--- config.mk ---
export PLATFORM = ihp-sg13g2
export DESIGN_NAME = fifo_stream_reader
export DESIGN_NICKNAME = d
export VERILOG_FILES = /design/src/rtl/fifo_rd_pkg.sv /design/src/rtl/fifo_rd_skid_buf.sv /design/src/rtl/fifo_stream_reader.sv
export SDC_FILE = /design/constraint.sdc
export NUM_CORES = 1
export LEC_CHECK = 0
export ABC_AREA = 1
export ABC_CLOCK_PERIOD_IN_PS = 2300
export BUFFER_PORTS_ARGS = -buffer_cell sg13g2_buf_2
export CAP_MARGIN = 0
export CORE_MARGIN = 22
export CORE_UTILIZATION = 58
export DETAILED_ROUTE_END_ITERATION = 12
export PLACE_DENSITY_LB_ADDON = 0.05
export SYNTH_ARGS = -nofsm -noshare
export SYNTH_HDL_FRONTEND = slang
export SYNTH_SLANG_ARGS = --single-unit
export TNS_END_PERCENT = 50
--- constraint.sdc ---
create_clock -name clk -period 2.3 [get_ports clk]
set_clock_uncertainty 0.05 [all_clocks]
set_input_delay 0.46 -clock clk [delete_from_list [all_inputs] [get_ports clk]]
set_output_delay 0.46 -clock clk [all_outputs]
set_load 0.02 [all_outputs]
--- src/rtl/fifo_rd_pkg.sv ---
`default_nettype none
// ============================================================================
//  Module      : fifo_rd_pkg
//  Description : Shared types and defaults for the FIFO stream reader.
//  Revision    : 1.0 - initial release
// ============================================================================
package fifo_rd_pkg;

    localparam int FIFO_WIDTH_DEFAULT = 16;
    localparam int CNT_WIDTH_DEFAULT  = 16;

    typedef enum logic [1:0] {
        EMPTY = 2'd0,
        ONE   = 2'd1,
        TWO   = 2'd2
    } occ_state_t;

    // An unknown encoding reports full so that it can never trigger extra reads.
    function automatic logic [1:0] occ_count(input occ_state_t s);
        case (s)
            EMPTY:   return 2'd0;
            ONE:     return 2'd1;
            TWO:     return 2'd2;
            default: return 2'd2;
        endcase
    endfunction

endpackage
`default_nettype wire

--- src/rtl/fifo_rd_skid_buf.sv ---
`default_nettype none
// ============================================================================
//  Module      : fifo_rd_skid_buf
//  Description : Two-entry in-order output buffer with occupancy state machine.
//  Revision    : 1.0 - initial release
// ============================================================================
module fifo_rd_skid_buf
    import fifo_rd_pkg::*;
#(
    parameter int WIDTH = FIFO_WIDTH_DEFAULT
) (
    input  logic             clk,
    input  logic             rst,
    input  logic             wr,
    input  logic [WIDTH-1:0] wdata,
    input  logic             pop,
    output occ_state_t       occ,
    output logic [WIDTH-1:0] head
);

    logic [WIDTH-1:0] r_tail;

    always_ff @(posedge clk) begin
        if (rst) begin
            occ    <= EMPTY;
            head   <= '0;
            r_tail <= '0;
        end else begin
            case (occ)
                EMPTY: begin
                    if (wr) begin
                        head <= wdata;
                        occ  <= ONE;
                    end
                end
                ONE: begin
                    if (wr && pop) begin
                        head <= wdata;
                    end else if (wr) begin
                        r_tail <= wdata;
                        occ    <= TWO;
                    end else if (pop) begin
                        occ <= EMPTY;
                    end
                end
                TWO: begin
                    // Upstream gating keeps wr low here; the wr path only preserves order if that ever breaks.
                    if (pop) begin
                        head <= r_tail;
                        if (wr) begin
                            r_tail <= wdata;
                        end else begin
                            occ <= ONE;
                        end
                    end
                end
                default: occ <= EMPTY;
            endcase
        end
    end

endmodule
`default_nettype wire

--- src/rtl/fifo_stream_reader.sv ---
`default_nettype none
// ============================================================================
//  Module      : fifo_stream_reader
//  Description : Drains a 1-cycle-latency FIFO into a valid/ready stream.
//  Revision    : 1.0 - initial release
// ============================================================================
module fifo_stream_reader
    import fifo_rd_pkg::*;
#(
    parameter int FIFO_WIDTH = FIFO_WIDTH_DEFAULT,
    parameter int CNT_WIDTH  = CNT_WIDTH_DEFAULT
) (
    input  logic                  clk,
    input  logic                  rst,
    input  logic                  en,
    input  logic                  fifo_empty,
    input  logic                  fifo_underflow,
    input  logic [FIFO_WIDTH-1:0] fifo_data_out,
    output logic                  fifo_rd_en,
    output logic                  m_valid,
    input  logic                  m_ready,
    output logic [FIFO_WIDTH-1:0] m_data,
    output logic                  err_underflow,
    output logic [CNT_WIDTH-1:0]  words_out
);

    localparam logic [CNT_WIDTH-1:0] C_CNT_INC = 1;

    occ_state_t w_occ;
    logic       r_inflight;
    logic       w_pop;
    logic       w_capture;
    logic [2:0] w_level;

    assign m_valid   = (w_occ != EMPTY);
    assign w_pop     = m_valid & m_ready;
    assign w_capture = r_inflight & ~fifo_underflow;

    // Occupancy after the coming edge if no new read were issued; a read is allowed only when it fits.
    assign w_level    = {1'b0, occ_count(w_occ)} + {2'b00, r_inflight} - {2'b00, w_pop};
    assign fifo_rd_en = ~rst & en & ~fifo_empty & (w_level < 3'd2);

    always_ff @(posedge clk) begin
        if (rst) begin
            r_inflight    <= 1'b0;
            err_underflow <= 1'b0;
            words_out     <= '0;
        end else begin
            r_inflight <= fifo_rd_en;
            if (r_inflight && fifo_underflow) begin
                err_underflow <= 1'b1;
            end
            if (w_pop) begin
                words_out <= words_out + C_CNT_INC;
            end
        end
    end

    fifo_rd_skid_buf #(
        .WIDTH (FIFO_WIDTH)
    ) u_buf (
        .clk   (clk),
        .rst   (rst),
        .wr    (w_capture),
        .wdata (fifo_data_out),
        .pop   (w_pop),
        .occ   (w_occ),
        .head  (m_data)
    );

endmodule
`default_nettype wire

Word level (Yosys, flattened, before mapping) --
Cells that the tools add are included.
Word-level totals: memory bits (read-only) 0, flip-flop bits (word level) 52, output and inout port bits 35, logic and storage cells 51, bits in latches 0, memories kept 0, memory bits (writable) 0, input bits 22
Operators by class: bitwise gates (word level) 8, shift-type cells 0, multiplexer cells 16, $lt $le $gt $ge 1, div/mod/pow operators 0, $add $sub $neg 3, $mul 0, reduce and logical (&&, ||, !) cells 9, equal/unequal tests 8
Operators with widths (count):
- 16-bit two-way mux | 6
- 16-bit case mux with 3 select lines | 1
- 16-bit case mux with 2 select lines | 1
- 16-bit by 1-bit adder with 16-bit output (second input constant) | 1
- 2-bit two-way mux | 6
- 2-bit by 1-bit inequality test with 1-bit output (second input constant) | 3
- 2-bit case mux with 3 select lines | 1
- 1-bit AND | 5
- 5-bit AND reduction | 1
- 2-bit inequality test (second input constant) | 2
- 2-bit case mux with 2 select lines | 1
- 4-bit AND reduction | 1
- 2-bit nonzero test | 2
- 2-bit by 1-bit adder with 3-bit output | 1
- 3-bit by 2-bit < comparator with 1-bit output (second input constant) | 1
- 3-bit by 1-bit inequality test with 1-bit output (second input constant) | 1
- 1-bit NOT | 3
- 3-bit AND reduction | 1
- 3-bit nonzero test | 1
- 3-bit by 1-bit subtractor with 3-bit output | 1
- 2-bit by 1-bit == test with 1-bit output (second input constant) | 1
- 2-bit == test (second input constant) | 1
- 1-bit logical AND | 2
- 2-bit logical NOT | 1

Longest topological paths before layout --
Gate-level depths: netlist of run 1.
depth in word-level cells 6, depth in mapped cells 11, mapped depth without buffers 11

Hierarchy --
From an unflattened synthesis of run 1, not the netlist that was laid out.
Unflattened totals: cell total of the unflattened synthesis 350, area total of the unflattened synthesis 4995.0 um2
Modules (own cells, without submodules):
- fifo_rd_skid_buf | sequential area each 1665.6 um2, instances 1, cells an instance 243, area each 3382.0 um2
- fifo_stream_reader | sequential area each 881.8 um2, instances 1, cells an instance 107, area each 1613.0 um2

Least setup slack after synthesis of run 1 --
OpenSTA, ideal clock, no wires.
path type input to register, start input m_ready, end register words_out[15], stages on the path 10, data required time 2.132 ns, buffers on the path 0, arrival 1.436 ns, slack 0.697 ns, library setup time 0.118 ns, cells stage by stage inv_4 -> nor2_2 -> nand3_1 -> nor3_2 -> nand4_1 -> nor3_2 -> nand2_2 -> nor2b_2 -> nand3_1 -> nor2b_1
Between the ends: word-level cells in the longest chain between the ends 1
RTL lines:
- from (decl) | RTL line fifo_stream_reader.sv:21 | input logic m_ready,
- 1-bit AND | RTL line fifo_stream_reader.sv:36 | assign w_pop = m_valid & m_ready;
- to (signal assigned) | RTL line fifo_stream_reader.sv:54 | words_out <= words_out + C_CNT_INC;
- to (decl) | RTL line fifo_stream_reader.sv:24 | output logic [CNT_WIDTH-1:0] words_out
Every way passes these cells. A chain may end at the register's enable or synchronous reset.

Final worst setup path of run 1 --
Same ends and word-level chain as after synthesis.

==> flow_summary.yaml, run 1 <==
status:
  run_status: "finished, final reports clean"
hold_path:
  hold_path_class: "reg -> reg"
drt:
  drt_iter0_markers: 65
  wl_per_cell_um: 18.7
  via_per_inst: 5.04
  wl_metal3_mm: 3.29
  routed-via-count: 2056
  metal2_routed_length_mm: 4.19
  drt_pass1_iterations: 4
  drcViolationCount: 0
  wl_metal4_um: 130
  wl_mm: 7.61
  ant_nets: 0
worst_setup_path:
  worst_path_max_delay_cell: "nand4_1"
  cpPeakStageDelay_ns: 0.22
  worst_path_buf_inv: 2
  crit_required_ns: 2.37
  criticalPathCategory: "in -> reg"
  timing.critical_path.fanout_max: 4
  critical_path.cell_chain: "buf_2, inv_4, nor2_2, nand3_1, nor3_2, nand4_1, nor3_2, nand2_2, nor2b_2, nand3_1, nor2b_1"
  worst_ep_arrival_time_ns: 1.73
  setup.worst_path.end_class: "flip-flop"
  worstSetupStartpointType: "input pin"
  critPathTopFamily: "simple AND/OR/NAND/NOR gates"
global_route:
  grt-ovfl-total: 0
  grtUsagemetal4_pct: 0.188
  global_route.usage.metal2_pct: 15.9
  antenna_found_initial: 0
  global_route.usage.total_pct: 6.23
  grt.metal3_usage_pct: 9.63
  globalRoute.busiestLayer: "Metal2"
  grt_pass1_vias: 2114
  grt_first_pass_wirelength_mm: 12.4
  grt_max_degree: 9
sta:
  period_needed_ns: 1.66
  min_period_over_period_pct: 72.3
  worst-slew-pin-transition_ns: 0.207
  setup_viol: 0
  max_freq_mhz: 601
  pins_over_their_fanout_limit: 0
  finalMaxSlewViolations: 0
  timing.max_slew.rel_slack_pct: 91.7
  timing_hold_violations_final: 0
  rsz0062_at_grt: "no"
  timing.setup.tns_ns: 0
clocking:
  cts_setup_buffers: 0
  clockRootBuffer: "buf_4"
  clock_tree_from_tritoncts: "done"
  number_of_buffers_inserted_for_hold_repair_after_clock_tree_synthesis: 0
  total_number_of_clock_tree_sinks: 52
  worst_skew_pair.late_latency_ns: 0.23
  clock_edge_transition_at_the_registers_on_the_reported_setup_and_hold_paths_ns: 0.05
  post_cts.resized_instances: 0
  cts_made_buffers: 9
  cts-htree-levels: 3
  clock_path_buffers: 2
die:
  well_tap_count: 0
  top_level_ports: 57
  placement_rows: 22
  start_util_pct: 61.1
  floorplan.die_area_um2: 17200
  die_w_um: 131
  core-area_um2: 7220
  die-height_um: 131
power:
  pwr_density_cell_nw_per_um2: 304
  leakagePower_nw: 135
  irDropWorstVdd_mv: 3.94
layout:
  layout.filler_cells: 332
  register_area_um2: 2550
  antenna-diode-count: 0
  area_growth_syn_to_layout_pct: 24.3
  layout.cells.non_filler: 408
  footprint_of_the_multi_input_gates_um2: 1540
  final_layout_size_suffix_gt1_share_pct: 18.4
  fin_nets: 428
placement:
  gp_congestion: 0.518
  place.detailed.instances: 395
  hpwl_reported_at_the_end_of_detailed_placement_mm: 6.11
  place.port_buffers: 56
yosys:
  synth_simple_gate_area_share_pct: 16.7
  cells_after_synth: 282
  yosys-mux-area-fraction_pct: 0
  synth-xor-area-share_pct: 0
  dominant_combinational_cell_family_by_area_after_synthesis: "compound AO/OA/AOI/OAI gates"
  synthDistinctLibCells: 20
  post_synthesis_compound_gate_area_fraction_pct: 18.1
  syn_area_per_cell_um2: 15.6
  synth_warnings: 1
  synth_seq_cells: 52
  synth-seq-area-share_pct: 57.7
  netlist_area_pre_place_um2: 4410
flow_run:
  max_cap_violations: 0
-- where the power goes --
group / switching, mW / internal [mW] / total [mW]
combinational: 0.0542 / 0.0308 / 0.0850
sequential: 0.00625 / 1.24 / 1.25
clock: 0.188 / 0.150 / 0.337
-- logic make-up after synthesis --
| group | after synthesis |
|---|---|
| compound gates | 88 |
| buf+inv | 53 |
| flops | 52 |
| other cells | 1 |
| simple gates | 88 |
-- placed cells by master (no fill, tap or decap), drive strengths merged --
cell / count
dfrbpq: 52
nor3: 18
nand2: 16
inv: 43
nor2b: 4
nand4: 2
tiehi: 52
nor2: 41
o21ai: 34
a21oi: 53
buf: 85
nand2b: 1
nand3: 5
and2: 1
a22oi: 1
-- routing by layer --
metal / share of wire (%) / up-vias
Metal1: - / 1166
Metal2: 55 / 866
Metal3: 43 / 24
Metal4: 1.7 / 0
Metal5: 0 / -
-- worst register-to-register path, stage delays in order, from the launching register on --
cell	delay, ns
dfrbpq_1	0.26
nor2_2	0.06
nor2_2	0.08
nand3_1	0.15
nor3_2	0.15
nand4_1	0.22
nor3_2	0.19
nand2_2	0.10
nor2b_2	0.10
nand3_1	0.08
nor2b_1	0.08
-- registers in the layout, indices dropped and copies added (netlist names) --
name,cells
u_buf.head,16
u_buf.r_tail,16
words_out,16
u_buf.occ,2
err_underflow,1
r_inflight,1
-- layout make-up --
cell class	count	share of cell area, %
clock buffers	9	2.38
clock inverters	4	0.397
inverters	39	3.97
multi-input cells	176	28.0
flip-flops and latches	52	46.4
tie cells	52	6.88
repair buffers	76	11.9
-- synth_stat cells --
master | instances | area share, %
o21ai_1 | 34 | 7.0
and2_1 | 1 | 0.21
nand4_1 | 2 | 0.49
nor3_2 | 2 | 0.74
nor2_2 | 2 | 0.49
nor2_1 | 39 | 6.4
a22oi_1 | 1 | 0.25
a21oi_1 | 53 | 11
nand2_2 | 3 | 0.74
nand2_1 | 13 | 2.1
buf_1 | 14 | 2.3
inv_4 | 1 | 0.25
nor2b_1 | 2 | 0.41
nand3_1 | 5 | 1.0
nor2b_2 | 2 | 0.58
dfrbpq_1 | 52 | 58
nand2b_1 | 1 | 0.21
inv_1 | 38 | 4.7
tiehi | 1 | 0.16
nor3_1 | 16 | 3.3
-- through the flow --
step	worst slack [ns]	hold slack [ns]	area (um2)	utilization (%)	total power, mW
6_report	0.637	0.236	5490	75.9	1.67
5_1_grt	0.463	0.263	5490	75.9	1.72
4_1_cts	0.664	0.240	5490	75.9	1.68
3_5_place_dp	0.429	0.225	5330	73.8	1.35
3_3_place_gp	0.515	0.223	5330	73.8	1.35
2_1_floorplan	0.697	0.219	4780	-	1.31
-- path summary, 6_finish.rpt --
check                 from             to  slack (ns)  depth (start not counted)
max                m_ready  words_out[15]        0.64                         11
min          err_underflow  err_underflow        0.24                          2
max reg2reg   u_buf.occ[0]  words_out[15]        0.66                         10
min reg2reg  err_underflow  err_underflow        0.24                          2
No activity file was read; power rests on OpenSTA's default activity.
==> run 2, diff against run 1 <==
Settings changed: ABC_CLOCK_PERIOD_IN_PS 2300 to 1540, CORE_UTILIZATION 58 to 54.
Clock period 2.3 ns to 1.54 ns, I/O delays scaled along.
==> flow_summary.yaml, run 2 (same netlist as run 1, synthesis figures left out) <==
sta:
  hold_ws_ns: 0.159
  setup_viol: 0
  min_period_over_period_pct: 93.7
  max_freq_mhz: 693
  timing.max_slew.rel_slack_pct: 92.1
  postLayoutSetupSlackWorst_ns: 0.0973
  finalMaxSlewViolations: 0
  timing_hold_violations_final: 0
  pins_over_their_fanout_limit: 0
  worst-slew-pin-transition_ns: 0.197
  period_needed_ns: 1.44
  rsz0062_at_grt: "yes"
power:
  post_layout_power_mw: 2.49
  leakagePower_nw: 160
  sequentialPowerShare_pct: 74.6
  pwr_density_cell_nw_per_um2: 448
  pwr-share-clk_pct: 20.2
  irDropWorstVdd_mv: 7.43
  cell_internal_pwr_mw: 2.12
  sw_frac_of_total_pct: 14.9
  power.share.combinational_pct: 5.1
  power.switching_mw: 0.371
layout:
  post-route-cell-area_um2: 5570
  final_layout_size_suffix_gt1_share_pct: 19.9
  fin_nets: 437
  layout.filler_cells: 416
  layout.cells.non_filler: 417
  layout_common_cells: "buf_2 (58), a21oi_1 (53), tiehi (52)"
  registers_with_the_most_flip_flops: "u_buf.head x16, u_buf.r_tail x16, words_out x16"
  antenna-diode-count: 0
  final_common_cell: "buf_2"
  area_growth_syn_to_layout_pct: 26.3
hold_path:
  timing.hold.worst_endpoint: "r_inflight"
  min-delay-start: "fifo_empty"
  whs_path_depth: 2
  hold_path_class: "in -> reg"
drt:
  metal2_routed_length_mm: 4.05
  via_per_inst: 4.93
  ant_nets: 0
  wl_per_cell_um: 18.2
  wl_metal3_mm: 3.41
  wl_metal4_um: 136
  drt_iter0_markers: 71
  wl_mm: 7.60
  drt_pass1_iterations: 4
  routed-via-count: 2057
  drcViolationCount: 0
worst_setup_path:
  setup.worst_path.end_class: "flip-flop"
  timing.rr.end: "words_out[15]"
  criticalPathCategory: "reg -> reg"
  ff_to_ff_path_depth: 10
  crit_required_ns: 1.61
  timing.critical_path.fanout_max: 4
  worst_ep_arrival_time_ns: 1.51
  worstSetupStartpointType: "flip-flop"
  worst_r2r_startpoint: "words_out[1]"
  regToRegSetupSlack_ns: 0.1
global_route:
  grt_pass1_vias: 2130
  grt_first_pass_wirelength_mm: 12.2
  global_route.usage.total_pct: 5.96
  grt-ovfl-total: 0
  antenna_found_initial: 0
  grt_max_degree: 9
die:
  die_w_um: 134
  start_util_pct: 56.2
  floorplan.die_area_um2: 18100
  die-height_um: 134
  placement_rows: 23
  well_tap_count: 0
  top_level_ports: 57
  core-area_um2: 7850
placement:
  placed_area_um2: 5380
  hpwl_reported_at_the_end_of_detailed_placement_mm: 6.08
  place.port_buffers: 56
  placement_setup_slack_ns: 0.00424
  gp_congestion: 0.500
  place.detailed.instances: 400
clocking:
  total_number_of_clock_tree_sinks: 52
  clockRootBuffer: "buf_4"
  worst_skew_pair.late_latency_ns: 0.23
  cts-htree-levels: 3
  clock_edge_transition_at_the_registers_on_the_reported_setup_and_hold_paths_ns: 0.05
  clock_path_buffers: 2
  cts_made_buffers: 9
  clock_tree_from_tritoncts: "done"
flow_run:
  max_cap_violations: 0
status:
  run_status: "finished, final reports clean"
==> run 2: cell type report <==
type                    count  area, um2  area share (%)
clock buffers               9        131            2.34
clock inverters             4       21.8           0.391
inverters                  39        220            3.94
multi-input cells         176       1540            27.6
flip-flops and latches     52       2550            45.8
tie cells                  52        377            6.77
repair buffers             85        729            13.1
==> run 2: how the worst max path moves through the flow <==
| stage | startpoint | endpoint | slack [ns] | cells past startpoint |
|---|---|---|---|---|
| 2_1_floorplan | m_ready | words_out[15] | 0.09 | 10 |
| 3_3_place_gp | m_ready | words_out[15] | 0.06 | 11 |
| 3_5_place_dp | m_ready | words_out[15] | 0.004 | 11 |
| 4_1_cts | words_out[0] | words_out[15] | 0.11 | 10 |
| 5_1_grt | words_out[1] | words_out[15] | -0.1 | 10 |
| 6_report | words_out[1] | words_out[15] | 0.1 | 10 |
==> run 2: worst max-delay path: stages, from the launching register on <==
cell,delay [ns]
dfrbpq_2,0.21
nand2_2,0.06
nor2b_2,0.06
nand3_1,0.11
nor3_2,0.13
nand4_1,0.16
nor3_2,0.19
nand2_2,0.10
nor2b_2,0.10
nand3_1,0.08
nor2b_1,0.08
==> run 2: what timing repair did <==
item | CTS | global route
endpoints found under the setup margin | 0 | 4
resized for setup | 0 | 5
setup buffers | 0 | 4
hold buffers | 0 | 0
==> run 2: routing by layer <==
metal	vias up	global-route usage, %	share of wire [%]
Metal2	857	15.5	53
Metal3	18	9.15	45
Metal5	-	0	0
Metal4	0	0	1.8
Metal1	1182	-	-
==> run 2: power groups by stage <==
stage	combinational, mW	sequential [mW]	clock, mW
after floorplan	0.0626	1.90	0
after global placement	0.125	1.89	0
after detailed placement	0.127	1.89	0
after CTS	0.127	1.86	0.523
after global routing	0.146	1.86	0.565
final	0.128	1.86	0.504
==> run 2: through the flow <==
stage / TNS (ns) / utilization (%)
3_3_place_gp: 0 / 68.6
4_1_cts: 0 / 70.5
3_5_place_dp: 0 / 68.6
2_1_floorplan: 0 / -
6_report: 0 / 71.0
5_1_grt: -0.302 / 71.0
